**src/rtl/console_rx_fifo.sv**
```systemverilog
// rtl/console_rx_fifo.sv - receive FIFO draining the simpleuart byte register into a non-blocking CPU pop port
//
// Ports:
//   clk          system clock
//   resetn       synchronous active-low reset
//   uart_dat_do  UART receive register; byte in [7:0], all-ones when no byte is held
//   uart_dat_re  one-cycle consume pulse back to the UART
//   rd_re        CPU pop strobe
//   rd_data      head byte zero-extended, 0 when empty
//   rd_valid     FIFO not empty
//   flush        synchronous clear of contents and overrun
//   level        bytes held, 0..DEPTH
//   full         level == DEPTH
//   overrun      sticky: a byte waited at the UART while the FIFO was full
module console_rx_fifo #(
    parameter int DEPTH_LOG2 = 4
) (
    input  logic                  clk,
    input  logic                  resetn,
    input  logic [31:0]           uart_dat_do,
    output logic                  uart_dat_re,
    input  logic                  rd_re,
    output logic [31:0]           rd_data,
    output logic                  rd_valid,
    input  logic                  flush,
    output logic [DEPTH_LOG2:0]   level,
    output logic                  full,
    output logic                  overrun
);

    localparam int DEPTH = 1 << DEPTH_LOG2;
    localparam logic [DEPTH_LOG2:0]   LEVEL_FULL = {1'b1, {DEPTH_LOG2{1'b0}}};
    localparam logic [DEPTH_LOG2:0]   LEVEL_ONE  = {{DEPTH_LOG2{1'b0}}, 1'b1};
    localparam logic [DEPTH_LOG2-1:0] PTR_ONE    = LEVEL_ONE[DEPTH_LOG2-1:0];

    typedef enum logic [1:0] {
        S_IDLE   = 2'd0,
        S_ACK    = 2'd1,
        S_SETTLE = 2'd2
    } state_t;

    logic [7:0]            r_mem [DEPTH];
    logic [DEPTH_LOG2-1:0] r_wptr;
    logic [DEPTH_LOG2-1:0] r_rptr;
    logic [DEPTH_LOG2:0]   r_level;
    logic                  r_overrun;
    logic                  r_uart_dat_re;
    state_t                r_state;

    state_t                w_next_state;
    logic                  w_uart_valid;
    logic                  w_full;
    logic                  w_empty;
    logic                  w_capture;
    logic                  w_overflow;
    logic                  w_pop;

    assign w_uart_valid = (uart_dat_do != 32'hFFFF_FFFF);
    assign w_full       = (r_level == LEVEL_FULL);
    assign w_empty      = (r_level == '0);
    assign w_pop        = rd_re && !w_empty;

    // Drain FSM. After each ack the UART gets two cycles (ACK, SETTLE)
    // to retire its valid before IDLE samples again, so one byte is never
    // captured twice. full is the pre-edge value, so a same-cycle pop at
    // DEPTH does not open room until the next IDLE sample.
    always_comb begin
        w_next_state = r_state;
        w_capture    = 1'b0;
        w_overflow   = 1'b0;
        case (r_state)
            S_IDLE: begin
                if (w_uart_valid) begin
                    if (!w_full) begin
                        w_capture    = 1'b1;
                        w_next_state = S_ACK;
                    end else begin
                        w_overflow   = 1'b1;
                    end
                end
            end
            S_ACK:    w_next_state = S_SETTLE;
            S_SETTLE: w_next_state = S_IDLE;
            default:  w_next_state = S_IDLE;
        endcase
    end

    // Flush deliberately leaves the handshake alone so an in-flight ack
    // still completes toward the UART.
    always_ff @(posedge clk) begin
        if (!resetn) begin
            r_state       <= S_IDLE;
            r_uart_dat_re <= 1'b0;
        end else begin
            r_state       <= w_next_state;
            r_uart_dat_re <= w_capture;
        end
    end

    // Storage is not reset; level gates every read of it.
    always_ff @(posedge clk) begin
        if (w_capture) begin
            r_mem[r_wptr] <= uart_dat_do[7:0];
        end
    end

    always_ff @(posedge clk) begin
        if (!resetn) begin
            r_wptr    <= '0;
            r_rptr    <= '0;
            r_level   <= '0;
            r_overrun <= 1'b0;
        end else if (flush) begin
            // A capture in this same cycle is dropped here.
            r_wptr    <= '0;
            r_rptr    <= '0;
            r_level   <= '0;
            r_overrun <= 1'b0;
        end else begin
            if (w_capture) begin
                r_wptr <= r_wptr + PTR_ONE;
            end
            if (w_pop) begin
                r_rptr <= r_rptr + PTR_ONE;
            end
            case ({w_capture, w_pop})
                2'b10:   r_level <= r_level + LEVEL_ONE;
                2'b01:   r_level <= r_level - LEVEL_ONE;
                default: r_level <= r_level;
            endcase
            if (w_overflow) begin
                r_overrun <= 1'b1;
            end
        end
    end

    assign uart_dat_re = r_uart_dat_re;
    assign rd_valid    = !w_empty;
    assign rd_data     = w_empty ? 32'h0000_0000 : {24'h00_0000, r_mem[r_rptr]};
    assign level       = r_level;
    assign full        = w_full;
    assign overrun     = r_overrun;

endmodule

```
**config.mk**
```make
export PLATFORM = ihp-sg13g2
export DESIGN_NAME = console_rx_fifo
export DESIGN_NICKNAME = d
export VERILOG_FILES = /design/src/rtl/console_rx_fifo.sv
export SDC_FILE = /design/constraint.sdc
export NUM_CORES = 1
export LEC_CHECK = 0
export BUFFER_PORTS_ARGS = -buffer_cell sg13g2_buf_2
export CORE_MARGIN = 20
export CORE_UTILIZATION = 63
export CTS_CLUSTER_DIAMETER = 80
export DETAILED_ROUTE_END_ITERATION = 8
export PLACE_DENSITY = 0.93
export SLEW_MARGIN = 20
export SYNTH_ARGS = -nofsm -noshare
export SYNTH_HDL_FRONTEND = slang
export SYNTH_SLANG_ARGS = --single-unit
```
**constraint.sdc**
```tcl
create_clock -name clk -period 3.2 [get_ports clk]
set_input_delay 0.16 -clock clk [delete_from_list [all_inputs] [get_ports clk]]
set_output_delay 0.16 -clock clk [all_outputs]
set_load 0.01 [all_outputs]
```
==> metrics.md, run 1 <==
| Metric | Value |
|---|---|
| Layout Area Growth over Synthesis | 19.8% |
| CP dominant cell by count | buf_2 |
| Antenna violations before repair | 0 |
| Inserted Clock Buffers | 49 |
| Max-fanout violation count | 1 |
| Cts repair resizes | 0 |
| Number of cell rows | 37 |
| Final setup skew | 0.0117 ns |
| Pint | between 4000 and 5000 uW |
| Post-Syn Instances | 520 |
| Fmax | 0.449 GHz |
| CTS HTree Levels | 5 |
| Wire length per cell | 36.3 um |
| Slowest-stage cell, CP | dfrbpq_1 |
| Post-synth cell types | 33 |
| Sequential fraction of design power | a little over half |
| Cell area after synthesis | around 0.013 mm2 |
| Drt via density | 6.48 |
| Outcome | finished with violations |
| Antenna cell count | 0 |
| Register bit total from synthesis | 149 |
| Die width | between 150 and 200 um |
| Maxcap violations | 0 |
| Power, Total | 5230 uW |
| Critical path startpoint category | flop |
| Leak Pwr | around 0.41 uW |
| Setup ws final | around 0.98 ns |
| Combinational share of power | ~6.5% |
| First DRT Iteration DRCs | between 300 and 400 |
| Avg Cell Area, Syn | 25.7 um2 |
| PortBufs | 52 |
| Clk sinks | about 150 |
| YS warnings | 1 |
| Clk slew on worst S/H paths | roughly 0.030 ns |
| Overflow after GRT | 0 |
| Vias | between 4000 and 5000 |
| Worst Path Required | slightly above 3 ns |
| Psw | between 800 and 900 uW |
| Most frequent cells in the layout | dfrbpq_1, tiehi, mux2_1 |
| Share of layout cells above drive strength 1 | 14.1% |
| CP delay by family, top | buffers and inverters |
| Clock Path Buffers | 3 |
| Post-route ant nets | 0 |
| Rel. slew slack | approximately three fifths |
| CP cell instances | buf_2, buf_1, mux4_1, nor2b_1, a21oi_1, a221oi_1, buf_2 |
| Worst vdd ir | roughly 5200 uV |
| Top_reg_cell synth | dfrbpq_1 |
| Nets | just under 800 |
| Sequential area share after synthesis | 54.7% |
| DRC | 0 |
| Hold Path Class | input port to flop |
| Die area | approximately 0.034 mm2 |
| Critical path arrival | between 2 and 2.5 ns |
| RePlAce Congestion | about 0.58 |
| Worst slew pin tran | between 0.9 and 1 ns |
| Final wirelength | ~28000 um |
| TNS Setup | 0 ns |
| Root buf cell | buf_8 |
| Final hold violations | 0 |
| Die Height | ~190 um |
| Fin Hold WS | around 0.033 ns |
| RSZ-0062 raised after global routing | false |
| Pwr/cell area | between 300 and 400 mW/mm2 |
| Largest net degree at the start of global routing | 17 |
| Tap Cells | 0 |
| Clock power frac | roughly two fifths |
| GR Util All Layers | around 11% |
| Detail Placement HPWL | between 15000 and 20000 um |
| Element type at the critical path end | output pin |
| Vias in the first global route | about 5300 |
| Slew Viols, Final | 0 |
| Pre-antenna DRT Iters | 4 |
| I/O pins | slightly below 80 |
| Fin crit share | slightly below 70% |
| Crit Path Class | flop to output pin |
| Post-Place Worst Slack | ~1.3 ns |
| Insertion delay to the later sink of the worst-skew pair | around 0.37 ns |
| Final setup vio count | 0 |
| First-pass GRT wire length | ~42000 um |
| CTS tree | done |
| Failing checks | max-fanout violations |
| Tmin final | 2.22 ns |
| Worst path max stage delay | about 0.37 ns |
| Critical path buffers and inverters | 3 |
| Core area | 0.0203 mm2 |
| Starting Density | 65.7% |
| Sw Ratio | 17.0% |
| Critical Path Fanout Max | 8 |
## path summary, 6_finish.rpt
kind / startpoint / end / slack, ns / cells past startpoint
min reg2reg: r_state[1]$_SDFFE_PN0P_ / r_state[1]$_SDFFE_PN0P_ / 0.27 / 1
min: uart_dat_do[7] / r_mem[5][7]$_DFFE_PP_ / 0.03 / 2
max: flop / rd_data[4] / 0.98 / 7
max reg2reg: level[2]$_SDFFE_PP0P_ / r_mem[3][7]$_DFFE_PP_ / 1.15 / 7
## power groups by stage
stage | clock network (uW) | registers, uW | logic (uW)
after floorplan | 0 | 2720 | 268
after global placement | 0 | 2730 | 298
after detailed placement | 0 | 2740 | 309
after CTS | 2160 | 2730 | 327
after global routing | 2250 | 2730 | 364
final | 2170 | 2730 | 339
## sequential cells by signal, summed over array words and instances (netlist names), named ones only
signal / flops
r_state: 2
r_rptr: 4
overrun: 1
level: 5
uart_dat_re: 1
r_wptr: 4
r_mem: 128
## final cells by class
cell class,count,area [um2]
clock buffers,49,1500
clock inverters,11,59.9
fillers,662,4340
inverters,4,21.8
multi-input cells,288,5070
flip-flops and latches,149,7300
tie cells,173,1260
repair buffers,94,787
## cell usage after synthesis (3+ instances only)
cell	instances	share of area, %
a221oi_1	4	0.43
nor2_1	19	1.0
nand3_1	9	0.61
mux4_1	37	11
a21oi_1	9	0.61
dfrbpq_1	149	55
and2_1	9	0.61
nand2_1	6	0.33
nor4_2	3	0.49
inv_1	4	0.16
a21o_1	4	0.38
nor2b_1	12	0.82
xor2_1	3	0.33
buf_4	6	0.65
mux2_1	139	19
buf_8	18	3.2
buf_1	43	2.3
buf_2	9	0.61
nand4_1	19	1.5
## cells by family (layout without fill, tap and decap cells)
logic type             after synthesis  in the layout  synth area share [%]
multiplexers                       176            176                  29.4
flip-flops                         149            149                  54.7
AND/OR/NAND/NOR                     87             87                  6.30
buffers and inverters               81            158                  7.28
AO/OA/AOI/OAI                       20             20                  1.67
XOR/XNOR                             5              5                 0.543
other                                2            173                 0.109
## per-stage QoR
step | util (%) | std cells | cell area, um2
after global routing | 78.6 | 768 | 16000
after global placement | 70.9 | 707 | 14400
after floorplan | - | 691 | 14600
after CTS | 78.6 | 768 | 16000
after detailed placement | 70.9 | 707 | 14400
final | 78.6 | 768 | 16000
## routing by layer
layer	global-route usage, %	vias up	wire length (um)	share of wire, %
Metal1	-	2335	-	-
Metal2	27.9	2417	14300	51
Metal4	0.998	7	1740	6.2
Metal5	0	-	44	0.16
Metal3	17.0	220	11900	43
## timing repair
| item | 4_1_cts | 5_1_grt |
|---|---|---|
| hold buffers | 1 | 0 |
| hold endpoints to repair | 3 | 0 |
| setup buffers | 0 | 0 |
(Power assumes the default switching activity.)
==> inputs of run 2 (changes only) <==
CORE_UTILIZATION = 53   (was 63)
PLACE_DENSITY = 0.84   (was 0.93)
clock period = 2 ns   (was 3.2 ns; I/O delays follow)
==> run 2 against run 1 <==
The flow still finishes with violations (max-fanout violations). Hold slack better by 0.084 ns. Sequential power increased by 59%. Flip-flop and latch count unchanged. Die area is 15% higher. Largest power group unchanged. Routed wire length shrank 11%. Clock power increased by 59%. Design area up 1.5%.
==> metrics.md, run 2 (synthesis results as in run 1) <==
| Metric | Value |
|---|---|
| Antenna cell count | 0 (unchanged) |
| First-pass GRT wire length | 37500 um (-10%) |
| Vias in the first global route | 5095 (-4.2%) |
| Critical path arrival | 1.77 ns (-0.29 ns) |
| Clock Path Buffers | 3 (unchanged) |
| Post-route ant nets | 0 (unchanged) |
| Die area | 0.0395 mm2 (+15%) |
| Fin crit share | between 90% and 100% |
| DRC | 0 (unchanged) |
| Clk sinks | 149 (unchanged) |
| Detail Placement HPWL | 18000 um (+2.5%) |
| Sequential fraction of design power | 52.3% (about the same) |
| Worst Path Required | 1.90 ns (-1.14 ns) |
| Overflow after GRT | 0 (unchanged) |
| Drt via density | 5.98 (-7.7%) |
| Final hold violations | 0 (unchanged) |
| Starting Density | 54.4% (-11 points) |
| RePlAce Congestion | 0.574 (-1.3%) |
| Root buf cell | buf_8 |
| R2r setup slk | 0.16 ns (-0.99 ns) |
| Core area | 0.0245 mm2 (+21%) |
| Inserted Clock Buffers | 49 (unchanged) |
| Antenna violations before repair | 0 (unchanged) |
| Fmax | ~0.54 GHz |
| Psw | 1350 uW (+52%) |
| Max-fanout violation count | 1 (unchanged) |
| Pint | 6960 uW (+60%) |
| Insertion delay to the later sink of the worst-skew pair | 0.38 ns (about the same) |
| Slew Viols, Final | 0 (unchanged) |
| CTS tree | done |
| Pwr/cell area | 512 mW/mm2 (+56%) |
| Clk slew on worst S/H paths | 0.03 ns (about the same) |
| RSZ-0062 raised after global routing | false |
| Tap Cells | 0 (unchanged) |
| GR Util All Layers | 8.67% (-2.5 points) |
| Leak Pwr | 0.646 uW (+58%) |
| Nets | 808 (+1.6%) |
| Final setup vio count | 0 (unchanged) |
| Placed cells | 704 (-0.42%) |
| Cts repair resizes | 0 (unchanged) |
| TNS Setup | 0 ns (unchanged) |
| Crit Path Class | flop to output pin |
| Final setup skew | 0.0142 ns (+0.00256 ns) |
| Clock power frac | 41.4% (about the same) |
| Vias | 4673 (-6.1%) |
| Die width | 199 um (+7.1%) |
| Tmin final | approximately 1.9 ns |
| CTS HTree Levels | 5 (unchanged) |
| Hold Path Class | input port to flop |
| Number of cell rows | 41 (+11%) |
| Outcome | finished with violations |
| Largest net degree at the start of global routing | 17 (unchanged) |
| Filler instances | 1059 (+60%) |
| Wire length per cell | 31.9 um (-12%) |
| Layout Area Growth over Synthesis | 21.6% |
| Largest reg by FF count | r_mem |
| Critical Path Fanout Max | 8 (unchanged) |
| Sw Ratio | 16.2% (-0.76 points) |
| Final wirelength | 24900 um (-11%) |
| Maxcap violations | 0 (unchanged) |
| Most frequent cells in the layout | dfrbpq_1, tiehi, mux2_1 |
| Die Height | 199 um (+7.1%) |
| I/O pins | 77 (unchanged) |
| Rel. slew slack | 65.8% (+4.8 points) |
| Share of layout cells above drive strength 1 | 15.5% (+1.4 points) |
| Critical path startpoint category | flop |
| Max FFs per register | 128 (unchanged) |
| Worst slew pin tran | 0.857 ns (-0.122 ns) |
| Element type at the critical path end | output pin |
| PortBufs | 52 (unchanged) |
| Pre-antenna DRT Iters | 4 (unchanged) |
| Worst vdd ir | 4970 uV (-4.3%) |
| First DRT Iteration DRCs | 250 (-32%) |
| Failing checks | max-fanout violations |
| Combinational share of power | 6.3% (-0.2 points) |
| Non-Filler Instances | 781 (+1.7%) |
==> run 2: worst paths after layout <==
path / cells after the start / endpoint / from
max: 6 / rd_data[6] / flop
min: 3 / r_mem[8][7]$_DFFE_PP_ / uart_dat_do[7]
max reg2reg: 6 / r_mem[13][5]$_DFFE_PP_ / level[2]$_SDFFE_PP0P_
min reg2reg: 1 / r_state[1]$_SDFFE_PN0P_ / r_state[1]$_SDFFE_PN0P_
==> run 2: timing repair <==
action                                 in CTS  in global routing
hold buffers                               10                  0
setup buffers                               0                  7
setup endpoints to repair                   0                 35
endpoints found under the hold margin      33                  0
==> run 2: metrics by stage <==
step	hold slack, ns	total power, uW	utilization [%]	cell area (um2)	setup WS (ns)
after floorplan	0.186	4780	-	14600	0.706
after global placement	0.246	4860	58.7	14400	0.160
after detailed placement	0.244	4880	58.7	14400	0.0443
after CTS	0.104	8330	65.8	16100	0.0200
after global routing	0.100	8540	66.2	16200	0.0201
final	0.117	8310	66.2	16200	0.132
==> run 2: cell type report <==
type,count,area [um2],area share [%]
Timing Repair Buffer,107,1030,6.37
Clock inverter,11,59.9,0.369
Multi-Input combinational cell,288,5070,31.2
Sequential cell,149,7300,44.9
Inverter,4,21.8,0.134
Clock buffer,49,1500,9.26
Tie cell,173,1260,7.73
==> run 2: per-layer routing <==
layer   wire [um]  global-route usage (%)  vias up
Metal2      13000                    21.0     2168
Metal1          -                       -     2354
Metal3      11000                    14.2      143
Metal4        804                   0.272        8
Metal5         13                       0        -
==> run 2: worst max-delay path, stage by stage, from the launching register on <==
cell and delay, ns:
dfrbpq_1 0.36, buf_2 0.25, buf_2 0.17, mux4_1 0.25, mux4_1 0.18, nor2b_1 0.08, buf_2 0.09
==> run 2: power by group through the flow <==
| stage | logic (uW) | registers [uW] | clock network [uW] |
|---|---|---|---|
| floorplan | 429 | 4350 | 0 |
| global placement | 485 | 4370 | 0 |
| detailed placement | 498 | 4380 | 0 |
| CTS | 516 | 4350 | 3460 |
| global route | 570 | 4360 | 3610 |
| finish | 525 | 4350 | 3440 |
==> inputs of run 3 (changes only) <==
--- a/config.mk
+++ b/config.mk
@@ -8,8 +8,9 @@
 export BUFFER_PORTS_ARGS = -buffer_cell sg13g2_buf_2
 export CORE_MARGIN = 20
-export CORE_UTILIZATION = 53
+export CORE_UTILIZATION = 59
+export CTS_BUF_LIST = sg13g2_buf_4 sg13g2_buf_8 sg13g2_buf_16
 export CTS_CLUSTER_DIAMETER = 80
 export DETAILED_ROUTE_END_ITERATION = 8
-export PLACE_DENSITY = 0.84
+export PLACE_DENSITY = 0.88
 export SLEW_MARGIN = 20
 export SYNTH_ARGS = -nofsm -noshare
==> constraint.sdc (replaced) <==
create_clock -name clk -period 2.1 [get_ports clk]
set_input_delay 0.42 -clock clk [delete_from_list [all_inputs] [get_ports clk]]
set_output_delay 0.42 -clock clk [all_outputs]
set_load 0.01 [all_outputs]
==> run 3 against run 2 <==
The flow still finishes with violations (max-fanout violations). Design area fell by 0.64%. Cell count decreased by 0.38%. Hold slack better by 0.12 ns. Sequential share of layout area up 0.31 points. Power fell by 4.9%. Critical path type unchanged. Largest cell class unchanged.
==> metrics.md, run 3 (synthesis results as in run 1) <==
| Metric | Value |
|---|---|
| Final setup vio count | 0 (unchanged) |
| Post-route ant nets | 0 (unchanged) |
| RePlAce Congestion | 0.570 (-0.75%) |
| Antenna violations before repair | 0 (unchanged) |
| Placed cells | 718 (+2.0%) |
| Critical path startpoint category | flop |
| Maxcap violations | 0 (unchanged) |
| Antenna cell count | 0 (unchanged) |
| Critical path arrival | 1.51 ns (-0.26 ns) |
| Busiest grt layer | Metal2 |
| Filler instances | 805 (-24%) |
| Clock Path Buffers | 3 (unchanged) |
| CTS tree | done |
| Insertion delay to the later sink of the worst-skew pair | 0.37 ns (about the same) |
| Detail Placement HPWL | 17900 um (-0.36%) |
| Overflow after GRT | 0 (unchanged) |
| Drt via density | 6.12 (+2.3%) |
| Core area | 0.0221 mm2 (-9.8%) |
| Non-Filler Instances | 778 (-0.38%) |
| Tap Cells | 0 (unchanged) |
| Largest reg by FF count | r_mem |
| Crit Path Class | flop to output pin |
| Wire length per cell | 33.3 um (+4.7%) |
| Clk slew on worst S/H paths | 0.02 ns (about the same) |
| Outcome | finished with violations |
| Layout Area Growth over Synthesis | 20.9% |
| Commonest non-fill, non-tap cell in the layout | tiehi |
| Final setup skew | 0.00705 ns (-0.00718 ns) |
| Fmax | 0.518 GHz |
| RSZ-0062 raised after global routing | false |
| Vias in the first global route | 5110 (+0.29%) |
| Clk sinks | 149 (unchanged) |
| TNS Setup | 0 ns (unchanged) |
| Worst Path Required | 1.68 ns (-0.22 ns) |
| Pre-antenna DRT Iters | 5 (+1) |
| Slew Viols, Final | 0 (unchanged) |
| Root buf cell | buf_8 |
| Multi-input logic area | 0.00507 mm2 (unchanged) |
| Number of cell rows | 39 (-4.9%) |
| Final wirelength | 25900 um (+4.3%) |
| Failing checks | max-fanout violations |
| Hold Path Class | input port to flop |
| Nets | 805 (-0.37%) |
| Vias | 4764 (+1.9%) |
| Worst vdd ir | 6280 uV (+26%) |
| Max FFs per register | 128 (unchanged) |
| Die Height | 190 um (-4.2%) |
| FF+latch area | 0.00730 mm2 (about the same) |
| Largest net degree at the start of global routing | 17 (unchanged) |
| Most frequent cells in the layout | tiehi, dfrbpq_1, mux2_1 |
| First-pass GRT wire length | 39000 um (+4.1%) |
| Die area | 0.0363 mm2 (-8.2%) |
| GR Util All Layers | 9.76% (+1.1 points) |
| Inserted Clock Buffers | 49 (unchanged) |
| Rel. slew slack | 71.2% (+5.3 points) |
| Die width | 190 um (-4.2%) |
| First DRT Iteration DRCs | 266 (+6.4%) |
| Tmin final | ~1.9 ns |
| Metal3 GRT Util | 14.8% (+0.65 points) |
| CTS HTree Levels | 5 (unchanged) |
| I/O pins | 77 (unchanged) |
| Final hold violations | 0 (unchanged) |
| Max-fanout violation count | 1 (unchanged) |
| Metal2 Use GR | 24.5% (+3.5 points) |
| Metal4 GRT Util | 0.952% (+0.68 points) |
| Starting Density | 60.3% (+5.9 points) |
| Share of layout cells above drive strength 1 | 15.9% (+0.45 points) |
| Fin crit share | around nine tenths |
| Worst slew pin tran | 0.723 ns (-0.134 ns) |
| Critical Path Fanout Max | 8 (unchanged) |
| Element type at the critical path end | output pin |
| Leak Pwr | 0.516 uW (-20%) |
| PortBufs | 52 (unchanged) |
| Pwr/cell area | 490 mW/mm2 (-4.3%) |
| DRC | 0 (unchanged) |
==> run 3: cell count changes in the layout (fill, tap and decap cells not counted) <==
cell / previous run / this run
dfrbpq_2: 0 / 2
dfrbpq_1: 149 / 147
buf_2: 59 / 61
buf_8: 34 / 35
dlygate4sd3_1: 10 / 0
buf_4: 6 / 4
buf_1: 31 / 37
==> run 3: power by group <==
part           switching, uW  total [uW]  internal [uW]
Clock                    992        3260           2270
Combinational            217         488            271
Sequential              75.5        4150           4080
==> run 3: worst paths after layout <==
| kind | startpoint | slack (ns) | depth (start not counted) | end |
|---|---|---|---|---|
| worst min-delay path | resetn | 0.23 | 3 | r_state[1]$_SDFFE_PN0P_ |
| worst max-delay path | flop | 0.17 | 6 | rd_data[4] |
| worst min register to register | r_state[1]$_SDFFE_PN0P_ | 0.25 | 1 | r_state[1]$_SDFFE_PN0P_ |
| worst max register to register | level[2]$_SDFFE_PP0P_ | 0.25 | 6 | r_mem[4][1]$_DFFE_PP_ |
==> run 3: through the flow <==
stage | utilization (%) | setup slack, ns | hold WS, ns | instance area [um2] | total power, uW
finish | 72.9 | 0.170 | 0.235 | 16100 | 7910
global route | 72.9 | 0.0345 | 0.229 | 16100 | 8090
CTS | 72.8 | 0.0211 | 0.220 | 16100 | 7900
detailed placement | 65.7 | 0.0985 | 0.243 | 14600 | 4640
global placement | 65.7 | 0.204 | 0.241 | 14600 | 4610
floorplan | - | 0.557 | 0.228 | 14600 | 4550
==> run 3: layout make-up <==
cell class / count / area share (%)
Clock buffer: 49 / 9.32
Clock inverter: 11 / 0.371
Inverter: 4 / 0.135
Multi-Input combinational cell: 288 / 31.4
Sequential cell: 149 / 45.2
Tie cell: 173 / 7.78
Timing Repair Buffer: 104 / 5.74
==> run 3: metal layers <==
layer | up-vias | routed length [um] | share of wire (%)
Metal1 | 2362 | - | -
Metal4 | 9 | 1510 | 5.8
Metal5 | - | 66 | 0.25
Metal2 | 2201 | 13500 | 52
Metal3 | 192 | 10900 | 42
==> run 3: timing repair <==
action,CTS,global route
setup buffers,0,0
hold buffers,0,0
gates resized for setup,1,5
hold endpoints to repair,0,0
setup endpoints to repair,1,5
==> run 3: worst max-delay path, cell delays in order (launching register included) <==
cell,delay [ns]
dfrbpq_1,0.26
buf_4,0.22
mux4_1,0.27
mux2_1,0.13
nor2_1,0.07
a221oi_1,0.08
buf_2,0.12
